===== src/rtl/prefix_pkg.sv =====
// Shared types for the prefix adder output stage: default widths, the result
// record and the skid-buffer occupancy states.
package prefix_pkg;

    localparam int PREFIX_WIDTH = 32;
    localparam int PREFIX_TAG_W = 5;

    typedef struct packed {
        logic [PREFIX_WIDTH-1:0] sum;
        logic                    cout;
        logic                    ovf;
        logic                    zero;
        logic                    neg;
        logic [PREFIX_TAG_W-1:0] tag;
    } sum_result_t;

    typedef enum logic [1:0] {
        EMPTY = 2'd0,
        ONE   = 2'd1,
        TWO   = 2'd2
    } skid_state_t;

endpackage


===== src/rtl/prefix_sum_flags.sv =====
// Final sum formation and ALU status flags from the prefix network's
// propagate vector and group carries.
module prefix_sum_flags
    import prefix_pkg::*;
#(
    parameter int WIDTH = PREFIX_WIDTH
) (
    input  logic [WIDTH-1:0] p,
    input  logic [WIDTH-1:0] gc,
    input  logic             c0,
    output logic [WIDTH-1:0] sum,
    output logic             cout,
    output logic             ovf,
    output logic             zero,
    output logic             neg
);

    // Bit i sees the carry out of bit i-1; bit 0 sees the carry-in.
    assign sum  = p ^ {gc[WIDTH-2:0], c0};
    assign cout = gc[WIDTH-1];
    assign ovf  = gc[WIDTH-1] ^ gc[WIDTH-2];
    assign zero = ~|sum;
    assign neg  = sum[WIDTH-1];

endmodule


===== src/rtl/prefix_sum_stage.sv =====
// Registered output stage of the prefix adder: result + flags into a
// 2-entry skid buffer (main register M, skid register S) with valid/ready.
//
// state | meaning
// EMPTY | nothing held, in_ready = 1
// ONE   | M holds the presented result, in_ready = 1
// TWO   | M presented, S holds the next result, in_ready = 0
module prefix_sum_stage
    import prefix_pkg::*;
#(
    parameter int WIDTH = PREFIX_WIDTH,
    parameter int TAG_W = PREFIX_TAG_W
) (
    input  logic             clk,
    input  logic             rst_n,
    input  logic             in_valid,
    output logic             in_ready,
    input  logic [WIDTH-1:0] in_p,
    input  logic [WIDTH-1:0] in_gc,
    input  logic             in_c0,
    input  logic [TAG_W-1:0] in_tag,
    output logic             out_valid,
    input  logic             out_ready,
    output logic [WIDTH-1:0] out_sum,
    output logic             out_cout,
    output logic             out_ovf,
    output logic             out_zero,
    output logic             out_neg,
    output logic [TAG_W-1:0] out_tag,
    output logic             ovf_sticky,
    input  logic             ovf_clr
);

    typedef struct packed {
        logic [WIDTH-1:0] sum;
        logic             cout;
        logic             ovf;
        logic             zero;
        logic             neg;
        logic [TAG_W-1:0] tag;
    } res_t;

    localparam res_t RES_ZERO = '0;

    res_t        in_res;
    res_t        m_q;
    res_t        s_q;
    skid_state_t state;
    logic        in_ready_q;
    logic        out_valid_q;
    logic        sticky_q;
    logic        in_xfer;
    logic        out_xfer;

    prefix_sum_flags #(.WIDTH(WIDTH)) u_flags (
        .p    (in_p),
        .gc   (in_gc),
        .c0   (in_c0),
        .sum  (in_res.sum),
        .cout (in_res.cout),
        .ovf  (in_res.ovf),
        .zero (in_res.zero),
        .neg  (in_res.neg)
    );
    assign in_res.tag = in_tag;

    assign in_xfer  = in_valid & in_ready_q;
    assign out_xfer = out_valid_q & out_ready;

    always_ff @(posedge clk or negedge rst_n) begin
        if (!rst_n) begin
            state       <= EMPTY;
            m_q         <= RES_ZERO;
            s_q         <= RES_ZERO;
            in_ready_q  <= 1'b1;
            out_valid_q <= 1'b0;
        end else begin
            case (state)
                EMPTY: begin
                    if (in_xfer) begin
                        m_q         <= in_res;
                        out_valid_q <= 1'b1;
                        state       <= ONE;
                    end
                end
                ONE: begin
                    if (in_xfer && out_xfer) begin
                        m_q <= in_res;
                    end else if (in_xfer) begin
                        s_q        <= in_res;
                        in_ready_q <= 1'b0;
                        state      <= TWO;
                    end else if (out_xfer) begin
                        out_valid_q <= 1'b0;
                        state       <= EMPTY;
                    end
                end
                TWO: begin
                    if (out_xfer) begin
                        m_q        <= s_q;
                        in_ready_q <= 1'b1;
                        state      <= ONE;
                    end
                end
                default: begin
                    in_ready_q  <= 1'b1;
                    out_valid_q <= 1'b0;
                    state       <= EMPTY;
                end
            endcase
        end
    end

    // A setting transfer takes priority over a simultaneous clear.
    always_ff @(posedge clk or negedge rst_n) begin
        if (!rst_n) begin
            sticky_q <= 1'b0;
        end else if (out_xfer && m_q.ovf) begin
            sticky_q <= 1'b1;
        end else if (ovf_clr) begin
            sticky_q <= 1'b0;
        end
    end

    assign in_ready   = in_ready_q;
    assign out_valid  = out_valid_q;
    assign out_sum    = m_q.sum;
    assign out_cout   = m_q.cout;
    assign out_ovf    = m_q.ovf;
    assign out_zero   = m_q.zero;
    assign out_neg    = m_q.neg;
    assign out_tag    = m_q.tag;
    assign ovf_sticky = sticky_q;

endmodule


===== config.mk =====
export PLATFORM = asap7
export DESIGN_NAME = prefix_sum_stage
export DESIGN_NICKNAME = d
export VERILOG_FILES = /design/src/rtl/prefix_pkg.sv /design/src/rtl/prefix_sum_flags.sv /design/src/rtl/prefix_sum_stage.sv
export SDC_FILE = /design/constraint.sdc
export NUM_CORES = 1
export LEC_CHECK = 0
export BUFFER_PORTS_ARGS = -buffer_cell BUFx4_ASAP7_75t_R
export CORE_MARGIN = 1
export CORE_UTILIZATION = 40
export CORNER = BC
export DETAILED_ROUTE_END_ITERATION = 10
export SKIP_CTS_REPAIR_TIMING = 1
export SYNTH_ARGS = -nofsm -noshare
export SYNTH_HDL_FRONTEND = slang
export SYNTH_HIERARCHICAL = 1
export SYNTH_MINIMUM_KEEP_SIZE = 0
export SYNTH_SLANG_ARGS = --single-unit

===== constraint.sdc =====
# times in ps, capacitances in fF
create_clock -name clk -period 160 [get_ports clk]
set_clock_uncertainty 5 [all_clocks]
set_input_delay 16 -clock clk [delete_from_list [all_inputs] [get_ports clk]]
set_output_delay 16 -clock clk [all_outputs]
set_load 1 [all_outputs]

==> results.sh, run 1 <==
export IMPL_cap_violations=0
export IMPL_internal_power_mw=2.64
export IMPL_cts_tree="done"
export IMPL_via_per_inst=6.59
export IMPL_timing_rr_start="state[1]"
export IMPL_ff2ff_path_depth=5
export IMPL_htreeDepth=3
export IMPL_dr_first_iter_drc_count=177
export IMPL_gp_congestion=0.551
export IMPL_required_ps=190
export IMPL_grt_pass1_wl_um=2810
export IMPL_setup_ws_ps=-19.4
export IMPL_die_w_um=15.6
export IMPL_io_pins=119
export IMPL_cp_data_arrival_time_ps=209
export IMPL_layout_drive_gt1_share=0.460
export IMPL_yosysWarnings=33
export IMPL_path_clk_slew_ps=18
export IMPL_ys_seq_area_frac=0.447
export IMPL_cts_inserted_buffers=9
export IMPL_hold_viol_final=0
export IMPL_fillerInstances=1002
export IMPL_place_area_sq_um=95.9
export IMPL_core_area_sq_um=183
export IMPL_portBuffers=118
export IMPL_crit_type="reg -> reg"
export IMPL_cts_buffer_depth=2
export IMPL_final_area_sq_um=103
export IMPL_final_min_clock_period_ps=179
export IMPL_synth_cell_area_sq_um=73.8
export IMPL_route_detailed_drc=0
export IMPL_crit_fanout=15
export IMPL_drv_slew=0
export IMPL_yosys_top_cells_area="DFFASRHQNx1, AO21x1, XOR2x2, AOI21x1, OA211x2"
export IMPL_status="finished, violations left"
export IMPL_drt_wl_total_um=1830
export IMPL_postSynthCellCount=534
export IMPL_post_drt_wl_per_cell_um=1.97
export IMPL_grt_max_degree=32
export IMPL_insertion_delay_ps=48
export IMPL_first_global_vias=5682
export IMPL_grt_use_total=0.0903
export IMPL_setup_worst_path_end="out_sum[27]"
export IMPL_netlist_area_leader_share=0.447
export IMPL_p_sw_frac=0.283
export IMPL_power_leakage_nw=57.5
export IMPL_ir_worst_vdd_uv=6770
export IMPL_synth_seq_cells=87
export IMPL_ant_nets=0
export IMPL_yosysUniqueCellTypes=26
export IMPL_hold_path_class="in -> reg"
export IMPL_start_util=0.403
export IMPL_timing_rr_end="out_sum[27]"
export IMPL_violations="negative setup slack"
export IMPL_setup_violations=85
export IMPL_gr_total_overflow=0
export IMPL_hold_ws_ps=2.91
export IMPL_area_growth_syn_to_layout_pct=39.2
export IMPL_die_area_sq_um=243
export IMPL_num_nets_final=902
export IMPL_p_clk_frac=0.137
export IMPL_rsz0062_at_grt="yes"
export IMPL_r2r_setup_slack_ps=-19
export IMPL_pwr_share_seq=0.424
export IMPL_cp_start_kind="flop"
export IMPL_p_per_area_nw_per_um2=35800
export IMPL_hpwlAfterDp_um=1290
export IMPL_root_buffer="BUFx4"
export IMPL_power_switching_mw=1.04
export IMPL_synth_top_cell_by_area="DFFASRHQNx1"
export IMPL_startpoint="state[1]"
export IMPL_diodes=0
export IMPL_power_frac_comb=0.438
export IMPL_vias=6131
export IMPL_maxSlewHeadroom=0.626
export IMPL_worstMarginPinSlew_ps=120
export IMPL_finalCritPeriodShare=1.12
export IMPL_die_y_um=15.6
export IMPL_avgSynthCellArea_sq_um=0.138
export IMPL_fmax_mhz=5570
export IMPL_num_rows=50
export IMPL_clkSinkCount=87
export IMPL_firstDrtPassIters=3
export IMPL_endpoint_kind="flop"
how the worst min path moves through the flow:
stage               from          to  depth (start not counted)
2_1_floorplan      rst_n    in_ready                          0
3_3_place_gp     ovf_clr  ovf_sticky                          2
3_5_place_dp       rst_n  out_tag[0]                          1
4_1_cts          ovf_clr  ovf_sticky                          2
5_1_grt        out_ready    state[1]                          4
6_report       out_ready    state[1]                          4
cell usage in the layout, fill, tap and decap left out, types with 2 or more instances in the layout:
cell type and count:
BUFx4 126, INVx1 87, AO21x1 87, DFFASRHQNx1 87, TIEHIx1 87, BUFx2 52
AOI21x1 42, AND3x1 42, OA211x2 41, BUFx3 41, AO21x2 39, XOR2x2 33
BUFx6f 30, OR4x1 7, BUFx4f 4, NOR2x1 4, INVx2 2, OR4x2 2
OAI21x1 2
kinds of logic after synthesis:
family | Yosys count | share of synthesized area
compound gates | 215 | 0.298
buf+inv | 135 | 0.104
flops | 87 | 0.447
simple gates | 62 | 0.0761
xor+xnor | 34 | 0.0739
other cells | 1 | 0.000593
through the flow:
step	setup TNS (ps)	worst slack, ps	util	total power [mW]	cells
global route	-1312	-23.2	0.561	3.81	931
CTS	-804	-17.5	0.533	3.66	871
global placement	-546	-13.3	0.524	3.15	856
finish	-1029	-19.4	0.561	3.68	931
floorplan	-676	-15.7	-	2.62	620
detailed placement	-604	-15.0	0.524	3.17	856
power groups by stage:
stage	clock [mW]	combinational, mW	sequential (mW)
after detailed placement	0	1.58	1.59
after CTS	0.509	1.59	1.56
after global routing	0.533	1.69	1.58
final	0.504	1.61	1.56
after floorplan	0	1.05	1.57
after global placement	0	1.57	1.58
cells in the mapped netlist:
cell type and instances:
OR4x1 7, BUFx3 5, AO22x1 1, AO21x1 87, OA21x2 1, OAI21x1 2
AND3x1 43, NOR2x1 4, XOR2x2 33, INVx1 87, XNOR2x2 1, DFFASRHQNx1 87
TIEHIx1 1, BUFx2 35, BUFx6f 5, AND4x2 1, OAI22x1 1, OR3x1 1
OR4x2 2, AO21x2 39, NAND2x1 2, AOI21x1 42, OA211x2 41, AO32x1 1
AND2x2 2, INVx2 3
worst max-delay path: stages, from the launching register on:
cell and delay (ps):
DFFASRHQNx1 53, INVx2 12, OR3x2 31, OAI21x1 20
BUFx6f 20, AO21x2 17
state kept, by name, summed over array words and instances, names as in the netlist, 2 cells and up:
register,cells
out_sum,32
out_tag,5
s_q,41
state,2
layer usage:
| layer | global-route usage | vias up | wire length, um |
|---|---|---|---|
| M1 | - | 2291 | - |
| M2 | 0.196 | 3359 | 654 |
| M4 | 0.0222 | 81 | 173 |
| M7 | 0 | - | 0 |
| M3 | 0.186 | 400 | 918 |
| M6 | 0 | 0 | 0 |
| M5 | 0.0368 | 0 | 83 |
layout make-up:
class / count / area (sq um) / share of cell area
well taps: 100 / 2.92 / 0.0284
inverters: 90 / 3.99 / 0.0389
repair buffers: 241 / 24.1 / 0.234
tie cells: 87 / 3.81 / 0.0371
multi-input cells: 311 / 33.3 / 0.324
clock buffers: 15 / 1.62 / 0.0158
flip-flops and latches: 87 / 33.0 / 0.321
Power figures use the tool's default switching activity.
==> run 2: changes to the inputs <==
GPL_ROUTABILITY_DRIVEN = 1   (was unset)
HOLD_SLACK_MARGIN = 12.0   (was unset)
clock period = 230 ps   (was 160 ps; I/O delays follow)
==> results.sh, run 2 (synthesis results as in run 1) <==
export IMPL_setup_tns_ps=0
export IMPL_post_drt_wl_per_cell_um=1.97
export IMPL_start_util=0.403
export IMPL_area_growth_syn_to_layout_pct=35.0
export IMPL_regMostFlops="s_q"
export IMPL_slowest_stage="BUFx3"
export IMPL_crit_fanout=41
export IMPL_crit_type="reg -> reg"
export IMPL_setup_ws_ps=21.9
export IMPL_hpwlAfterDp_um=1200
export IMPL_cts_tree="done"
export IMPL_drv_slew=0
export IMPL_fillerInstances=1049
export IMPL_grt_max_degree=46
export IMPL_die_y_um=15.6
export IMPL_path_clk_slew_ps=20
export IMPL_status="finished clean"
export IMPL_diodes=0
export IMPL_dp_slack_ps=39.2
export IMPL_cp_data_arrival_time_ps=249
export IMPL_cp_start_kind="flop"
export IMPL_hold_path_class="in -> reg"
export IMPL_vias=6108
export IMPL_die_w_um=15.6
export IMPL_cts_inserted_buffers=9
export IMPL_fmax_mhz=4810
export IMPL_rsz0062_at_grt="no"
export IMPL_slowest_delay_ps=57
export IMPL_maxSlewHeadroom=0.577
export IMPL_endpoint_kind="flop"
export IMPL_layout_drive_gt1_share=0.453
export IMPL_htreeDepth=3
export IMPL_hold_viol_final=0
export IMPL_fin_util=0.544
export IMPL_ant_nets=0
export IMPL_worstMarginPinSlew_ps=135
export IMPL_power_leakage_nw=50.8
export IMPL_finalCritPeriodShare=0.905
export IMPL_final_cell_mix="BUFx4, BUFx2"
export IMPL_route_detailed_drc=0
export IMPL_num_rows=50
export IMPL_first_global_vias=5400
export IMPL_path_cells="INVx2 > AND3x2 > BUFx3 > AOI21x1 > AO21x1 > BUFx2"
export IMPL_portBuffers=118
export IMPL_cts_buffer_depth=2
export IMPL_layout_commonest_cell="BUFx4"
export IMPL_p_per_area_nw_per_um2=26100
export IMPL_drt_wl_total_um=1820
export IMPL_die_area_sq_um=243
export IMPL_via_per_inst=6.61
export IMPL_ir_worst_vdd_uv=5950
export IMPL_clkSinkCount=87
export IMPL_cap_violations=0
export IMPL_insertion_delay_ps=48
export IMPL_gr_total_overflow=0
export IMPL_firstDrtPassIters=4
export IMPL_largest_reg_flops=41
export IMPL_gp_congestion=0.543
export IMPL_root_buffer="BUFx4"
export IMPL_final_min_clock_period_ps=208
export IMPL_setup_violations=0
export IMPL_dr_first_iter_drc_count=146
export IMPL_core_area_sq_um=183
export IMPL_grt_pass1_wl_um=2740
export IMPL_io_pins=119
export IMPL_required_ps=271
export IMPL_num_nets_final=894
export IMPL_grt_use_total=0.0883
## run 2: cell types whose count changed in the layout (fill, tap and decap cells not counted), moves of 2 or more
cell,delta
BUFx3,-29
BUFx2,+45
BUFx4f,-4
BUFx8,+2
BUFx6f,-24
## run 2: report_power, final
part | switching (mW) | internal (mW) | total (mW)
logic | 0.391 | 0.748 | 1.14
registers | 0.153 | 0.936 | 1.09
clock network | 0.206 | 0.163 | 0.369
## run 2: path summary, 6_finish.rpt
kind	startpoint	end	slack, ps	depth (start not counted)
max reg2reg	in_ready	s_q[0]	22	6
min in group asynchronous	rst_n	in_ready	14	5
max in group asynchronous	rst_n	s_q[16]	147	5
min reg2reg	s_q[15]	s_q[15]	44	2
max	in_ready	s_q[0]	22	6
min	in_tag[1]	out_tag[1]	14	4
## run 2: routing by layer
| layer | wire length (um) | track usage | vias to the layer above | share of wire |
|---|---|---|---|---|
| M1 | - | - | 2276 | - |
| M2 | 668 | 0.196 | 3339 | 0.37 |
| M3 | 908 | 0.182 | 409 | 0.50 |
| M4 | 166 | 0.0204 | 84 | 0.091 |
| M5 | 75 | 0.0325 | 0 | 0.041 |
| M6 | 0 | 0 | 0 | 0 |
| M7 | 0 | 0 | - | 0 |
## run 2: final cells by class
type,instances,area [sq um],share of cell area
Timing Repair Buffer,233,21.0,0.211
Inverter,90,3.98,0.0400
Tie cell,87,3.81,0.0382
Tap cell,100,2.92,0.0293
Sequential cell,87,33.0,0.331
Clock buffer,12,1.44,0.0145
Clock inverter,4,0.335,0.00337
Multi-Input combinational cell,311,33.1,0.332
## run 2: metrics by stage
step                      std cells  total power, mW  hold slack, ps  instance area [sq um]
final                           924             2.60            13.7                   99.6
after floorplan                 620             1.82           -7.79                   77.6
after detailed placement        811             2.18            30.3                   90.7
after global routing            924             2.69            11.9                   99.6
after global placement          811             2.16            30.0                   90.7
after CTS                       827             2.54           -24.2                   92.5
## run 2: worst max-delay path, delay by kind of cell (launching register included)
family / cells / cell delay [ps]
compound gates: 2 / 32
buf+inv: 3 / 84
flops: 1 / 53
simple gates: 1 / 23
==> run 3: changes to the inputs <==
clock period = 210 ps   (was 230 ps; I/O delays follow)
==> results.sh, run 3 (synthesis results as in run 1) <==
export IMPL_dpl_cell_count=809
export IMPL_violations="negative setup slack"
export IMPL_setup_ws_ps=-1.43
export IMPL_place_area_sq_um=90.6
export IMPL_fillerInstances=1007
export IMPL_root_buffer="BUFx4"
export IMPL_die_area_sq_um=243
export IMPL_slowest_stage="DFFASRHQNx1"
export IMPL_cts_inserted_buffers=9
export IMPL_p_total_mw=2.81
export IMPL_slowest_delay_ps=49
export IMPL_htreeDepth=3
export IMPL_ir_worst_vdd_uv=6260
export IMPL_m2_length_um=675
export IMPL_num_rows=50
export IMPL_start_util=0.403
export IMPL_die_y_um=15.6
export IMPL_via_per_inst=6.51
export IMPL_cap_violations=0
export IMPL_grt_max_degree=62
export IMPL_rsz0062_at_grt="no"
export IMPL_path_clk_slew_ps=19
export IMPL_gr_total_overflow=0
export IMPL_power_frac_comb=0.444
export IMPL_endpoint_kind="flop"
export IMPL_grt_use_total=0.0872
export IMPL_path_cells="INVx2 > OA21x2 > BUFx8 > OA211x2 > AO21x2"
export IMPL_regMostFlops="s_q"
export IMPL_vias=6006
export IMPL_hpwlAfterDp_um=1150
export IMPL_finalCritPeriodShare=1.01
export IMPL_post_drt_wl_per_cell_um=1.95
export IMPL_drv_slew=0
export IMPL_insertion_delay_ps=48
export IMPL_fin_util=0.543
export IMPL_dr_first_iter_drc_count=167
export IMPL_status="finished, violations left"
export IMPL_cts_buffer_depth=2
export IMPL_die_w_um=15.6
export IMPL_crit_type="reg -> reg"
export IMPL_cp_start_kind="flop"
export IMPL_crit_buf_inv=2
export IMPL_final_area_sq_um=99.3
export IMPL_hold_path_class="in -> reg"
export IMPL_layout_commonest_cell="BUFx4"
export IMPL_setup_violations=4
export IMPL_crit_fanout=61
export IMPL_firstDrtPassIters=4
export IMPL_worstMarginPinSlew_ps=168
export IMPL_first_global_vias=5431
export IMPL_area_growth_syn_to_layout_pct=34.6
export IMPL_required_ps=240
export IMPL_hold_ws_ps=14.1
export IMPL_r2r_setup_slack_ps=-1
export IMPL_num_nets_final=892
export IMPL_drt_wl_total_um=1800
export IMPL_cp_data_arrival_time_ps=241
export IMPL_cp_top_family="compound AO/OA/AOI/OAI gates"
export IMPL_dr_wl_m4_um=165
export IMPL_pwr_share_seq=0.423
export IMPL_hold_viol_final=0
export IMPL_p_sw_frac=0.283
export IMPL_largest_reg_flops=41
export IMPL_power_leakage_nw=50.5
export IMPL_p_clk_frac=0.133
export IMPL_layout_drive_gt1_share=0.451
export IMPL_portBuffers=118
export IMPL_final_min_clock_period_ps=211
export IMPL_m3WireLength_um=885
export IMPL_power_switching_mw=0.796
export IMPL_grt_pass1_wl_um=2740
export IMPL_maxSlewHeadroom=0.477
export IMPL_p_per_area_nw_per_um2=28300
export IMPL_io_pins=119
export IMPL_internal_power_mw=2.02
export IMPL_diodes=0
export IMPL_gp_congestion=0.550
export IMPL_ant_nets=0
export IMPL_cts_tree="done"
export IMPL_clkSinkCount=87
export IMPL_fmax_mhz=4730
export IMPL_instances_no_fill=922
export IMPL_core_area_sq_um=183
export IMPL_final_cell_mix="BUFx4, BUFx2"
export IMPL_route_detailed_drc=0
-- run 3: path summary, 6_finish.rpt --
kind                           start           to  depth (start not counted)
min in group asynchronous      rst_n     in_ready                          5
hold reg to reg              s_q[33]      s_q[33]                          2
setup reg to reg            state[0]   out_tag[0]                          5
max in group asynchronous      rst_n  out_sum[26]                          5
hold / removal             in_gc[31]     out_cout                          4
setup / recovery            state[0]   out_tag[0]                          5
-- run 3: final cells by class --
| type | instances | area, sq um | area share |
|---|---|---|---|
| Clock buffer | 16 | 1.59 | 0.0160 |
| Sequential cell | 87 | 33.0 | 0.332 |
| Tap cell | 100 | 2.92 | 0.0294 |
| Tie cell | 87 | 3.81 | 0.0383 |
| Timing Repair Buffer | 231 | 21.0 | 0.211 |
| Multi-Input combinational cell | 311 | 33.1 | 0.333 |
| Inverter | 90 | 3.98 | 0.0401 |
-- run 3: worst min-delay path: stages --
cell and delay, ps:
BUFx2 10, BUFx4 18, AO21x1 15, AO21x2 16
-- run 3: layer usage --
layer | vias up | global-route usage | share of wire
M7 | - | 0 | 0
M6 | 0 | 0 | 0
M5 | 0 | 0.0350 | 0.041
M4 | 86 | 0.0187 | 0.092
M3 | 379 | 0.175 | 0.49
M2 | 3269 | 0.198 | 0.38
M1 | 2272 | - | -
-- run 3: power groups by stage --
stage / registers, mW / logic [mW] / clock network (mW)
after detailed placement: 1.21 / 1.18 / 0
after floorplan: 1.19 / 0.802 / 0
after global placement: 1.20 / 1.17 / 0
after CTS: 1.19 / 1.18 / 0.380
final: 1.19 / 1.25 / 0.375
after global routing: 1.21 / 1.31 / 0.396
-- run 3: through the flow --
| step | setup slack [ps] | TNS (ps) |
|---|---|---|
| CTS | 4.64 | 0 |
| global placement | 11.2 | 0 |
| global route | 0.0114 | 0 |
| finish | -1.43 | -5.49 |
| detailed placement | 7.83 | 0 |
| floorplan | 31.6 | 0 |
